File: src/rtl/cu_pkg.sv
// Shared opcodes, FSM state encoding and instruction field positions for the
// single-bus datapath control unit.
package cu_pkg;

    localparam logic [4:0] OP_ADD  = 5'b00011;
    localparam logic [4:0] OP_SUB  = 5'b00100;
    localparam logic [4:0] OP_AND  = 5'b00101;
    localparam logic [4:0] OP_OR   = 5'b00110;
    localparam logic [4:0] OP_SHR  = 5'b00111;
    localparam logic [4:0] OP_SHL  = 5'b01000;
    localparam logic [4:0] OP_ROR  = 5'b01001;
    localparam logic [4:0] OP_ROL  = 5'b01010;
    localparam logic [4:0] OP_MUL  = 5'b01111;
    localparam logic [4:0] OP_DIV  = 5'b10000;
    localparam logic [4:0] OP_NOP  = 5'b11010;
    localparam logic [4:0] OP_HALT = 5'b11011;

    localparam int IR_OPC_HI = 31;
    localparam int IR_OPC_LO = 27;
    localparam int IR_RA_HI  = 26;
    localparam int IR_RA_LO  = 23;
    localparam int IR_RB_HI  = 22;
    localparam int IR_RB_LO  = 19;
    localparam int IR_RC_HI  = 18;
    localparam int IR_RC_LO  = 15;

    typedef enum logic [3:0] {
        S_IDLE = 4'd0,
        T0     = 4'd1,
        T1     = 4'd2,
        T2     = 4'd3,
        T3     = 4'd4,
        T4     = 4'd5,
        T5     = 4'd6,
        T6     = 4'd7,
        S_HALT = 4'd8
    } state_t;

    typedef struct packed {
        logic alu;
        logic muldiv;
        logic nop;
        logic halt;
        logic illegal;
    } op_class_t;

    function automatic logic [4:0] ir_opcode(input logic [31:0] ir);
        return ir[IR_OPC_HI:IR_OPC_LO];
    endfunction

endpackage

File: src/rtl/cu_decode.sv
// Combinational opcode classifier: sorts an opcode into exactly one of
// alu / muldiv / nop / halt / illegal.
module cu_decode
    import cu_pkg::*;
(
    input  logic [4:0] opcode,
    output op_class_t  op_class
);

    always_comb begin
        op_class = '0;
        case (opcode)
            OP_ADD, OP_SUB, OP_AND, OP_OR,
            OP_SHR, OP_SHL, OP_ROR, OP_ROL: op_class.alu     = 1'b1;
            OP_MUL, OP_DIV:                 op_class.muldiv  = 1'b1;
            OP_NOP:                         op_class.nop     = 1'b1;
            OP_HALT:                        op_class.halt    = 1'b1;
            default:                        op_class.illegal = 1'b1;
        endcase
    end

endmodule

File: src/rtl/datapath_control_unit.sv
// Moore sequencer driving the single-bus datapath strobes through T0-T6.
// Optional memory wait states in T1 are enabled with `define CU_WAIT_STATE_EN.
module datapath_control_unit
    import cu_pkg::*;
(
    input  logic        Clock,
    input  logic        clear,
    input  logic [31:0] ir,
    input  logic        mem_ready,
    input  logic        stop,
    output logic        PCout,
    output logic        Zlowout,
    output logic        Zhighout,
    output logic        HIout,
    output logic        LOout,
    output logic        MDRout,
    output logic        MARin,
    output logic        PCin,
    output logic        MDRin,
    output logic        IRin,
    output logic        Yin,
    output logic        Zin,
    output logic        HIin,
    output logic        LOin,
    output logic        IncPC,
    output logic        Read,
    output logic        Gra,
    output logic        Grb,
    output logic        Grc,
    output logic        Rin,
    output logic        Rout,
    output logic [4:0]  alu_op,
    output logic        run
);

    state_t    state;
    state_t    next_state;
    op_class_t op_class;
    logic [4:0] opcode;
    logic      first_t1;
    logic      unused_bits;

    assign opcode      = ir_opcode(ir);
    assign unused_bits = ^{ir[IR_RA_HI:0], mem_ready};

    cu_decode u_decode (
        .opcode   (opcode),
        .op_class (op_class)
    );

    always_ff @(posedge Clock) begin
        // NOTE: state registers use non-blocking assignment so every flop samples pre-edge values.
        if (clear)
            state <= S_IDLE;
        else
            state <= next_state;
    end

`ifdef CU_WAIT_STATE_EN
    // Marks repeat T1 cycles so the PC update strobes fire only on the first one.
    logic t1_hold;

    always_ff @(posedge Clock) begin
        if (clear)
            t1_hold <= 1'b0;
        else
            t1_hold <= (state == T1) && !mem_ready;
    end

    assign first_t1 = !t1_hold;
`else
    assign first_t1 = 1'b1;
`endif

    always_comb begin
        // NOTE: default first; every path then assigns next_state, so no latch is inferred.
        next_state = state;
        case (state)
            S_IDLE: next_state = T0;
            T0:     next_state = T1;
`ifdef CU_WAIT_STATE_EN
            T1:     next_state = mem_ready ? T2 : T1;
`else
            T1:     next_state = T2;
`endif
            T2:     next_state = T3;
            T3: begin
                if (op_class.alu || op_class.muldiv)
                    next_state = T4;
                else if (op_class.halt || stop)
                    next_state = S_HALT;
                else
                    next_state = T0;
            end
            T4:     next_state = T5;
            T5: begin
                if (op_class.muldiv)
                    next_state = T6;
                else
                    next_state = stop ? S_HALT : T0;
            end
            T6:     next_state = stop ? S_HALT : T0;
            S_HALT: next_state = S_HALT;
            default: next_state = S_IDLE;
        endcase
    end

    always_comb begin
        PCout    = 1'b0;
        Zlowout  = 1'b0;
        Zhighout = 1'b0;
        HIout    = 1'b0;
        LOout    = 1'b0;
        MDRout   = 1'b0;
        MARin    = 1'b0;
        PCin     = 1'b0;
        MDRin    = 1'b0;
        IRin     = 1'b0;
        Yin      = 1'b0;
        Zin      = 1'b0;
        HIin     = 1'b0;
        LOin     = 1'b0;
        IncPC    = 1'b0;
        Read     = 1'b0;
        Gra      = 1'b0;
        Grb      = 1'b0;
        Grc      = 1'b0;
        Rin      = 1'b0;
        Rout     = 1'b0;
        alu_op   = OP_NOP;
        run      = (state != S_IDLE) && (state != S_HALT);
        case (state)
            T0: begin
                PCout = 1'b1;
                MARin = 1'b1;
                IncPC = 1'b1;
                Zin   = 1'b1;
            end
            T1: begin
                Read  = 1'b1;
                MDRin = 1'b1;
                if (first_t1) begin
                    Zlowout = 1'b1;
                    PCin    = 1'b1;
                end
            end
            T2: begin
                MDRout = 1'b1;
                IRin   = 1'b1;
            end
            T3: begin
                if (op_class.alu || op_class.muldiv) begin
                    Grb  = 1'b1;
                    Rout = 1'b1;
                    Yin  = 1'b1;
                end
            end
            T4: begin
                Grc    = 1'b1;
                Rout   = 1'b1;
                Zin    = 1'b1;
                alu_op = opcode;
            end
            T5: begin
                if (op_class.alu) begin
                    Zlowout = 1'b1;
                    Gra     = 1'b1;
                    Rin     = 1'b1;
                end else if (op_class.muldiv) begin
                    Zlowout = 1'b1;
                    LOin    = 1'b1;
                end
            end
            T6: begin
                Zhighout = 1'b1;
                HIin     = 1'b1;
            end
            default: ;
        endcase
    end

endmodule

File: config.mk
export PLATFORM = ihp-sg13g2
export DESIGN_NAME = datapath_control_unit
export DESIGN_NICKNAME = d
export VERILOG_FILES = /design/src/rtl/cu_pkg.sv /design/src/rtl/cu_decode.sv /design/src/rtl/datapath_control_unit.sv
export SDC_FILE = /design/constraint.sdc
export NUM_CORES = 1
export LEC_CHECK = 0
export BUFFER_PORTS_ARGS = -buffer_cell sg13g2_buf_2
export CAP_MARGIN = 20
export CORE_AREA = 20 20 83 86
export CTS_CLUSTER_DIAMETER = 200
export CTS_CLUSTER_SIZE = 6
export DETAILED_ROUTE_END_ITERATION = 12
export DIE_AREA = 0 0 103 106
export HOLD_SLACK_MARGIN = 0.02
export PLACE_DENSITY_LB_ADDON = 0.15
export SYNTH_ARGS = -nofsm -noshare
export SYNTH_HDL_FRONTEND = slang
export SYNTH_HIERARCHICAL = 1
export SYNTH_SLANG_ARGS = --single-unit
File: constraint.sdc
create_clock -name Clock -period 2.1 [get_ports Clock]
set_clock_uncertainty 0.05 [all_clocks]
set_input_delay 0.21 -clock Clock [delete_from_list [all_inputs] [get_ports Clock]]
set_output_delay 0.21 -clock Clock [all_outputs]
set_load 0.05 [all_outputs]
==> flow_summary_export.csv, run 1 <==
group,metric,value,unit
synth,netlist_instances,80,
placed_design,dpl.cell_count,107,
detailed_routing,drc,0,
global_routing,grtUsageTotal,0.0319,
detailed_routing,num_vias,544,
detailed_routing,drtIter0Drc,43,
clock_network,clock_tree.root_cell,"buf_2",
timing,relSlewSlack,0.923,
detailed_routing,wl_per_cell,22.3,um
clock_network,htreeDepth,1,
floorplanning,die_x,103,um
floorplanning,start_util,0.246,
timing,period_needed,1.39,ns
setup_path,required,1.84,ns
global_routing,grt_pass1_vias,591,
finish,fin_cells,110,
finish,area_growth,26.8,%
clock_network,cts-resized-gates,0,
run_status,outcome,"complete, no violations",
clock_network,post-cts-setup-buffer-count,0,
finish,nets,148,
floorplanning,num_tap_cells,0,
global_routing,grt_pass1_wl,3.74,mm
synth,yosysWarningCount,4,
timing,finalHoldViolCount,0,
finish,largest_reg_flops,4,
pwr,p_leak,0.165,uW
finish,top_regs,"state (4)",
setup_path,end_kind,"primary output",
clock_network,cts_tree,"done",
finish,nFillCells,272,
floorplanning,dieHeight,106,um
global_routing,grt_overflow,0,
placed_design,post-dp-hpwl,2.15,mm
setup_path,cp.arrival,1.13,ns
timing,drv_fanout,0,
floorplanning,ioPinCount,63,
floorplanning,coreArea,0.00377,sq mm
clock_network,cts_buffers,3,
floorplanning,rows,16,
hold_path,hold_class,"in2reg",
clock_network,clk_path_buf_depth,2,
placed_design,gp_congestion,0.540,
synth,syn-mean-instance-area,11.6,sq um
pwr,ir_worst_vdd,1.07,mV
global_routing,grt_max_degree,9,
global_routing,grt_antenna_before_repair,0,
timing,grt_setup_unrepaired,"no",
finish,top_register,"state",
setup_path,cp-start-kind,"primary input",
finish,n_antenna_cell,0,
clock_network,clock_latency,0.13,ns
setup_path,criticalPathCategory,"in2out",
setup_path,cp_max_fo,5,
timing,finalCritPeriodShare,0.662,
timing,tightest_slew,0.192,ns
finish,utilization,0.312,
timing,slew_violations,0,
timing,setup_viol,0,
detailed_routing,routed_wl,2.45,mm
detailed_routing,antenna_left,0,
clock_network,cts_hold_buf,0,
timing,fin_tns_setup,0,ns
placed_design,port_buffers,32,
clock_network,clock_sinks,4,
synth,syn_area,929,sq um
timing,max_freq,719,MHz
pwr,cellPowerDensity,234,mW/mm^2
clock_network,path_clk_slew,0.03,ns
detailed_routing,first_pass_iters,3,
run,maxCapViolations,0,
detailed_routing,via_per_inst,4.95,
finish,drive_gt1_frac,0.382,
floorplanning,die-area,0.0109,sq mm
critical path, cell delays in order:
cell and delay, ns:
buf_2 0.08, nor4_2 0.14, and2_1 0.11, or2_1 0.12, nor2_1 0.11, and2_1 0.10
nor3_1 0.09, buf_2 0.18
layer usage:
layer / vias up / wire length [um] / track usage
Metal5: - / 0 / 0
Metal1: 309 / - / -
Metal3: 0 / 1160 / 0.0513
Metal2: 235 / 1300 / 0.0805
Metal4: 0 / 0 / 0
stage by stage:
stage	hold WS (ns)	instance area (sq um)	setup WS, ns	power [uW]
final	0.158	1180	0.709	276
after detailed placement	0.277	1150	0.714	233
after CTS	0.158	1180	0.709	279
after floorplan	0.213	958	0.485	207
after global placement	0.276	1150	0.723	233
after global routing	0.153	1180	0.614	291
cell type report:
cell class                      count  area (sq um)  share of cell area
Inverter                            4          21.8              0.0185
Tie cell                            6          43.5              0.0370
Sequential cell                     4           196               0.166
Timing Repair Buffer               36           319               0.271
Multi-Input combinational cell     57           570               0.484
Clock buffer                        3          27.2              0.0231
cells in the final DEF (no fill, tap or decap), types with 2 or more instances in the layout:
master,instances
buf_2,35
nand2b_1,8
nor2_1,7
nor3_1,7
and2_1,5
inv_1,4
buf_1,4
dfrbpq_1,4
tiehi,4
nand2_1,3
nor2b_1,3
a21oi_1,3
a22oi_1,3
nor2_2,2
or2_1,2
o21ai_1,2
xor2_1,2
tielo,2
worst paths after layout:
kind / slack (ns) / cells after the start / endpoint / from
min: 0.16 / 2 / state[3] / clear
max: 0.71 / 8 / Zlowout / ir[28]
max reg2reg: 1.15 / 5 / state[3] / state[2]
min reg2reg: 0.28 / 2 / state[2] / state[0]
power by group:
part	total [uW]	internal (uW)	switching, uW
clock network	44.4	27.8	16.5
registers	112	110	2.46
logic	119	36.0	82.9
total	276	174	102
Note: power is estimated with default switching activity, not from simulation.
==> run 2, diff against run 1 <==
- ABC_AREA: unset -> 1
- clock period: 2.1 -> 1.2 ns (I/O delays scaled with it)
==> run 2 against run 1 <==
Sequential power grew 81%. Sequential cell count is the same. Final cell count grew 25%. Register-to-register slack lost 0.91 ns. Critical path depth shrank 3. Largest cell class unchanged. Largest power group unchanged.
==> flow_summary_export.csv, run 2 <==
group,metric,value,unit
setup_path,crit_cells,5,
timing,grt_setup_unrepaired,"no",
setup_path,cp-start-kind,"flop",
hold_path,hold_depth,3,
pwr,p_seq_frac,0.404,
setup_path,reg2reg_depth,7,
detailed_routing,first_pass_iters,4,
placed_design,place_area,0.00126,sq mm
placed_design,post-dp-hpwl,2.27,mm
setup_path,criticalPathCategory,"reg2out",
run_status,outcome,"complete, no violations",
timing,setup_viol,0,
floorplanning,dieHeight,106,um
clock_network,clock_tree.root_cell,"buf_2",
clock_network,cts_tree,"done",
setup_path,cp_max_fo,7,
clock_network,clock_sinks,4,
pwr,sw_frac_of_total,0.377,
setup_path,max_stage_delay,0.23,ns
pwr,p_sw,189,uW
pwr,internal-power,313,uW
finish,regArea,198,sq um
detailed_routing,antenna_left,0,
timing,max_freq,905,MHz
clock_network,htreeDepth,1,
placed_design,port_buffers,32,
timing,timing.hold.ws,0.123,ns
setup_path,cp_num_buf_inv,2,
finish,top_register,"state",
floorplanning,die-area,0.0109,sq mm
setup_path,cpMaxStageDelayCell,"dfrbpq_1",
timing,finalHoldViolCount,0,
global_routing,grt_antenna_before_repair,0,
finish,top_regs,"state (4)",
pwr,total_power,502,uW
placed_design,gp_congestion,0.524,
global_routing,grt_pass1_vias,683,
synth,syn-mean-instance-area,9.65,sq um
finish,area_growth,31.1,%
setup_path,path_cells,"inv_4 -> nor2_2 -> nand3_1 -> nor2_1 -> buf_2",
floorplanning,ioPinCount,63,
floorplanning,die_x,103,um
pwr,ir_worst_vdd,1.19,mV
clock_network,clk_path_buf_depth,2,
detailed_routing,wl_per_cell,18.5,um
pwr,cellPowerDensity,382,mW/mm^2
timing,period_needed,1.11,ns
finish,multi_input_area,597,sq um
setup_path,end_kind,"primary output",
finish,nets,174,
synth,syn_area,0.00100,sq mm
floorplanning,num_tap_cells,0,
global_routing,grt_pass1_wl,4.10,mm
detailed_routing,drtIter0Drc,13,
setup_path,required,1.03,ns
floorplanning,rows,16,
setup_path,crit_family,"simple AND/OR/NAND/NOR gates",
run,maxCapViolations,0,
timing,tightest_slew,0.149,ns
global_routing,grt_overflow,0,
setup_path,r2r_slack,0.24,ns
clock_network,path_clk_slew,0.03,ns
floorplanning,coreArea,0.00377,sq mm
global_routing,grtUsageTotal,0.0342,
timing,slew_violations,0,
finish,n_antenna_cell,0,
clock_network,cts_buffers,3,
finish,largest_reg_flops,4,
timing,drv_fanout,0,
setup_path,cp.arrival,0.94,ns
finish,drive_gt1_frac,0.409,
timing,relSlewSlack,0.941,
finish,final_cell_mix,"buf_2 (35), nand2_1 (19), nor2_1 (14), inv_1 (12), nand3_1 (12)",
global_routing,grt_max_degree,8,
detailed_routing,via_per_inst,4.51,
pwr,p_leak,0.154,uW
synth,netlist_instances,104,
finish,final_area,0.00132,sq mm
detailed_routing,num_vias,618,
finish,final_common_cell,"buf_2",
timing,finalCritPeriodShare,0.921,
pwr,power.share.combinational,0.409,
finish,utilization,0.349,
hold_path,hold_class,"in2reg",
detailed_routing,routed_wl,2.53,mm
pwr,pwr-share-clk,0.187,
synth,yosysWarningCount,4,
detailed_routing,drc,0,
finish,nFillCells,294,
floorplanning,start_util,0.266,
clock_network,clock_latency,0.14,ns
[run 2: cell count changes in the layout (fill, tap and decap cells not counted), sizes merged, moves of 3 or more]
cell	change
a22oi	-3
and2	-4
inv	+15
nand2	+19
nand2b	-5
nand3	+12
nor2	+12
nor3	-7
[run 2: worst min-delay path: stages]
cell     delay [ns]
buf_2          0.05
a21oi_1        0.03
nor2b_1        0.07
[run 2: final timing paths]
kind / start / to
max: state[2] / LOin
min: clear / state[3]
max reg2reg: state[2] / state[1]
min reg2reg: state[0] / state[1]
[run 2: final cells by class]
type                    count  area share
repair buffers             35       0.237
flip-flops and latches      4       0.150
inverters                  19      0.0993
tie cells                   6      0.0331
multi-input cells          69       0.454
clock buffers               4      0.0262
[run 2: repair_timing]
item | 4_1_cts | 5_1_grt
resized for setup | 0 | 0
setup buffers | 0 | 3
hold buffers | 0 | 0
hold endpoints to repair | 0 | 0
setup endpoints to repair | 0 | 3
[run 2: power groups by stage]
stage,Combinational (uW),Clock [uW],Sequential (uW)
floorplan,164,0,203
global placement,206,0,205
detailed placement,207,0,205
CTS,208,97.4,203
global route,224,107,204
finish,205,93.7,203
[run 2: stage by stage]
| stage | setup WS [ns] | std cells | setup TNS, ns |
|---|---|---|---|
| final | 0.0946 | 137 | 0 |
| after global routing | 0.00142 | 137 | 0 |
| after CTS | 0.0673 | 134 | 0 |
| after detailed placement | 0.109 | 130 | 0 |
| after global placement | 0.124 | 130 | 0 |
| after floorplan | -0.0895 | 108 | -0.523 |
[run 2: routing by layer]
layer | track usage | wire [um]
Metal3 | 0.0553 | 1250
Metal5 | 0 | 0
Metal4 | 0 | 0
Metal2 | 0.0860 | 1280
==> run 3, diff against run 2 <==
- ABC_AREA: 1 -> unset
- SYNTH_HIERARCHICAL: 1 -> unset
==> run 3 against run 2 <==
Clock power rose by 4.2%. Combinational power decreased by 14%. Global-route usage increased by 0.15 points. Sequential cell count did not move. Die area unchanged.
==> flow_summary_export.csv, run 3 <==
group,metric,value,unit
run_status,outcome,"complete, no violations",
detailed_routing,wl_per_cell,23.8,um
placed_design,place_area,0.00126,sq mm
placed_design,post-dp-hpwl,2.34,mm
timing,finalHoldViolCount,0,
setup_path,max_stage_delay,0.25,ns
timing,tightest_slew,0.212,ns
synth,ys_ff_latch,4,
global_routing,grt_use_metal2,0.0869,
timing,slew_violations,0,
setup_path,crit_top_cell,"buf_2",
floorplanning,dieHeight,106,um
floorplanning,coreArea,0.00377,sq mm
synth,netlist_instances,85,
finish,utilization,0.347,
global_routing,grt_busiest_layer,"Metal2",
pwr,ir_worst_vdd,0.763,mV
timing,relSlewSlack,0.915,
global_routing,grtUsagemetal3,0.0599,
pwr,p_leak,0.156,uW
setup_path,reg2reg_to,"state[3]",
finish,top_regs,"state (4)",
hold_path,hold_depth,4,
detailed_routing,routed_wl,2.83,mm
clock_network,cts_tree,"done",
setup_path,r2r_slack,0.28,ns
synth,syn_area,936,sq um
timing,max_freq,890,MHz
setup_path,required,1.03,ns
setup_path,crit_family,"buffers and inverters",
run,maxCapViolations,0,
synth,yosysTopAreaCell,"dfrbpq_1",
hold_path,hold_class,"in2reg",
setup_path,timing.rr.start,"state[1]",
hold_path,min_to,"state[3]",
clock_network,path_clk_slew,0.04,ns
clock_network,cts_buffers,3,
timing,setup_viol,0,
synth,yosysWarningCount,1,
timing,period_needed,1.12,ns
setup_path,end_kind,"primary output",
setup_path,cp.arrival,0.95,ns
global_routing,grt_use_metal4,0,
setup_path,reg2reg_depth,5,
global_routing,grt_pass1_wl,4.23,mm
clock_network,clock_sinks,4,
floorplanning,start_util,0.248,
timing,finalCritPeriodShare,0.936,
clock_network,clk_path_buf_depth,2,
clock_network,clock_tree.root_cell,"buf_2",
detailed_routing,via_per_inst,5.24,
timing,grt_setup_unrepaired,"yes",
finish,final_area,0.00131,sq mm
detailed_routing,antenna_left,0,
synth,synthTopCellsByCount,"buf_1 (12), a21oi_1 (9), nand2b_1 (6), nor2_1 (6), nor3_1 (6)",
synth,synth_area_leaders,"dfrbpq_1 (21%), buf_1 (9.3%), a21oi_1 (8.7%)",
timing,drv_fanout,0,
placed_design,dp_slack,0.0733,ns
finish,fin_cells,119,
finish,n_antenna_cell,0,
global_routing,grt_max_degree,9,
global_routing,grtUsageTotal,0.0357,
detailed_routing,drc,0,
setup_path,cp_num_buf_inv,2,
synth,yosysMostFrequentCell,"buf_1",
synth,synth_ff_type,"dfrbpq_1",
detailed_routing,drtIter0Drc,36,
placed_design,gp_congestion,0.551,
detailed_routing,num_vias,623,
clock_network,clock_latency,0.14,ns
global_routing,grt_overflow,0,
floorplanning,ioPinCount,63,
finish,final_common_cell,"buf_2",
timing,finalWorstSetupSlack,0.0763,ns
setup_path,cp_max_fo,8,
detailed_routing,first_pass_iters,2,
synth,synth_cell_types,28,
synth,yosys.area.top_type_share,0.209,
setup_path,cp-start-kind,"flop",
finish,final_cell_mix,"buf_2 (36), a21oi_1 (9), buf_1 (7), nand2b_1 (6)",
synth,seq_area_frac_synth,0.209,
placed_design,port_buffers,32,
finish,largest_reg_flops,4,
setup_path,cpMaxStageDelayCell,"dfrbpq_1",
floorplanning,die_x,103,um
finish,area_growth,39.7,%
placed_design,dpl.cell_count,113,
setup_path,path_cells,"buf_2 -> nand2_1 -> nor3_2 -> buf_2",
finish,drive_gt1_frac,0.412,
timing,fin_tns_setup,0,ns
setup_path,criticalPathCategory,"reg2out",
global_routing,grt_antenna_before_repair,0,
finish,top_register,"state",
global_routing,grt_pass1_vias,654,
hold_path,worstHoldStart,"clear",
finish,nets,156,
floorplanning,num_tap_cells,0,
pwr,cellPowerDensity,360,mW/mm^2
floorplanning,rows,16,
clock_network,htreeDepth,1,
floorplanning,die-area,0.0109,sq mm
synth,syn-mean-instance-area,11.0,sq um
-- run 3: worst max path at each step --
stage | start | end | slack (ns) | cells past startpoint
after detailed placement | ir[27] | state[2] | 0.07 | 7
after floorplan | ir[27] | Yin | -0.16 | 5
after global placement | ir[30] | Yin | 0.09 | 6
after global routing | ir[27] | Grb | -0.01 | 6
after CTS | state[1] | MDRout | 0.01 | 4
final | state[1] | MDRout | 0.08 | 4
-- run 3: area by class of cell --
cell class | count | area, sq um
inverters | 3 | 20.0
clock buffers | 4 | 34.5
tie cells | 6 | 43.5
flip-flops and latches | 4 | 200
repair buffers | 39 | 343
multi-input cells | 63 | 668
fillers | 272 | 2470
-- run 3: layer usage --
metal,up-vias,routed length (um)
Metal1,344,-
Metal2,279,1450
Metal3,0,1380
Metal4,0,0
Metal5,-,0
-- run 3: timing repair --
action / in CTS / in global routing
endpoints found under the setup margin: 0 / 11
setup buffers: 0 / 2
resized for setup: 0 / 2
hold buffers: 0 / 0
-- run 3: worst reg2reg max path: cells and delay by family, from the launching register on --
family                 cells  stage delay (ns)
DFF                        1             0.24
and+or+nand+nor            2             0.27
AOI/OAI and AO/OA          2             0.09
buffers and inverters      1             0.14
-- run 3: cells by family after synthesis --
| kind of cell | Yosys count | synth area share |
|---|---|---|
| AOI/OAI and AO/OA | 19 | 0.201 |
| xor gates and xnor gates | 3 | 0.0465 |
| buffers and inverters | 16 | 0.120 |
| DFF | 4 | 0.209 |
| other | 2 | 0.0155 |
| and+or+nand+nor | 41 | 0.407 |
-- run 3: power breakdown --
part,total [uW],internal (uW),switching [uW]
Combinational,177,57.3,120
Clock,97.6,58.2,39.2
Sequential,197,188,8.13
Total,471,304,167
-- run 3: stage by stage --
stage / total power [uW] / hold WS (ns)
floorplan: 326 / 0.200
global placement: 372 / 0.302
detailed placement: 373 / 0.301
CTS: 473 / 0.156
global route: 495 / 0.164
finish: 471 / 0.160
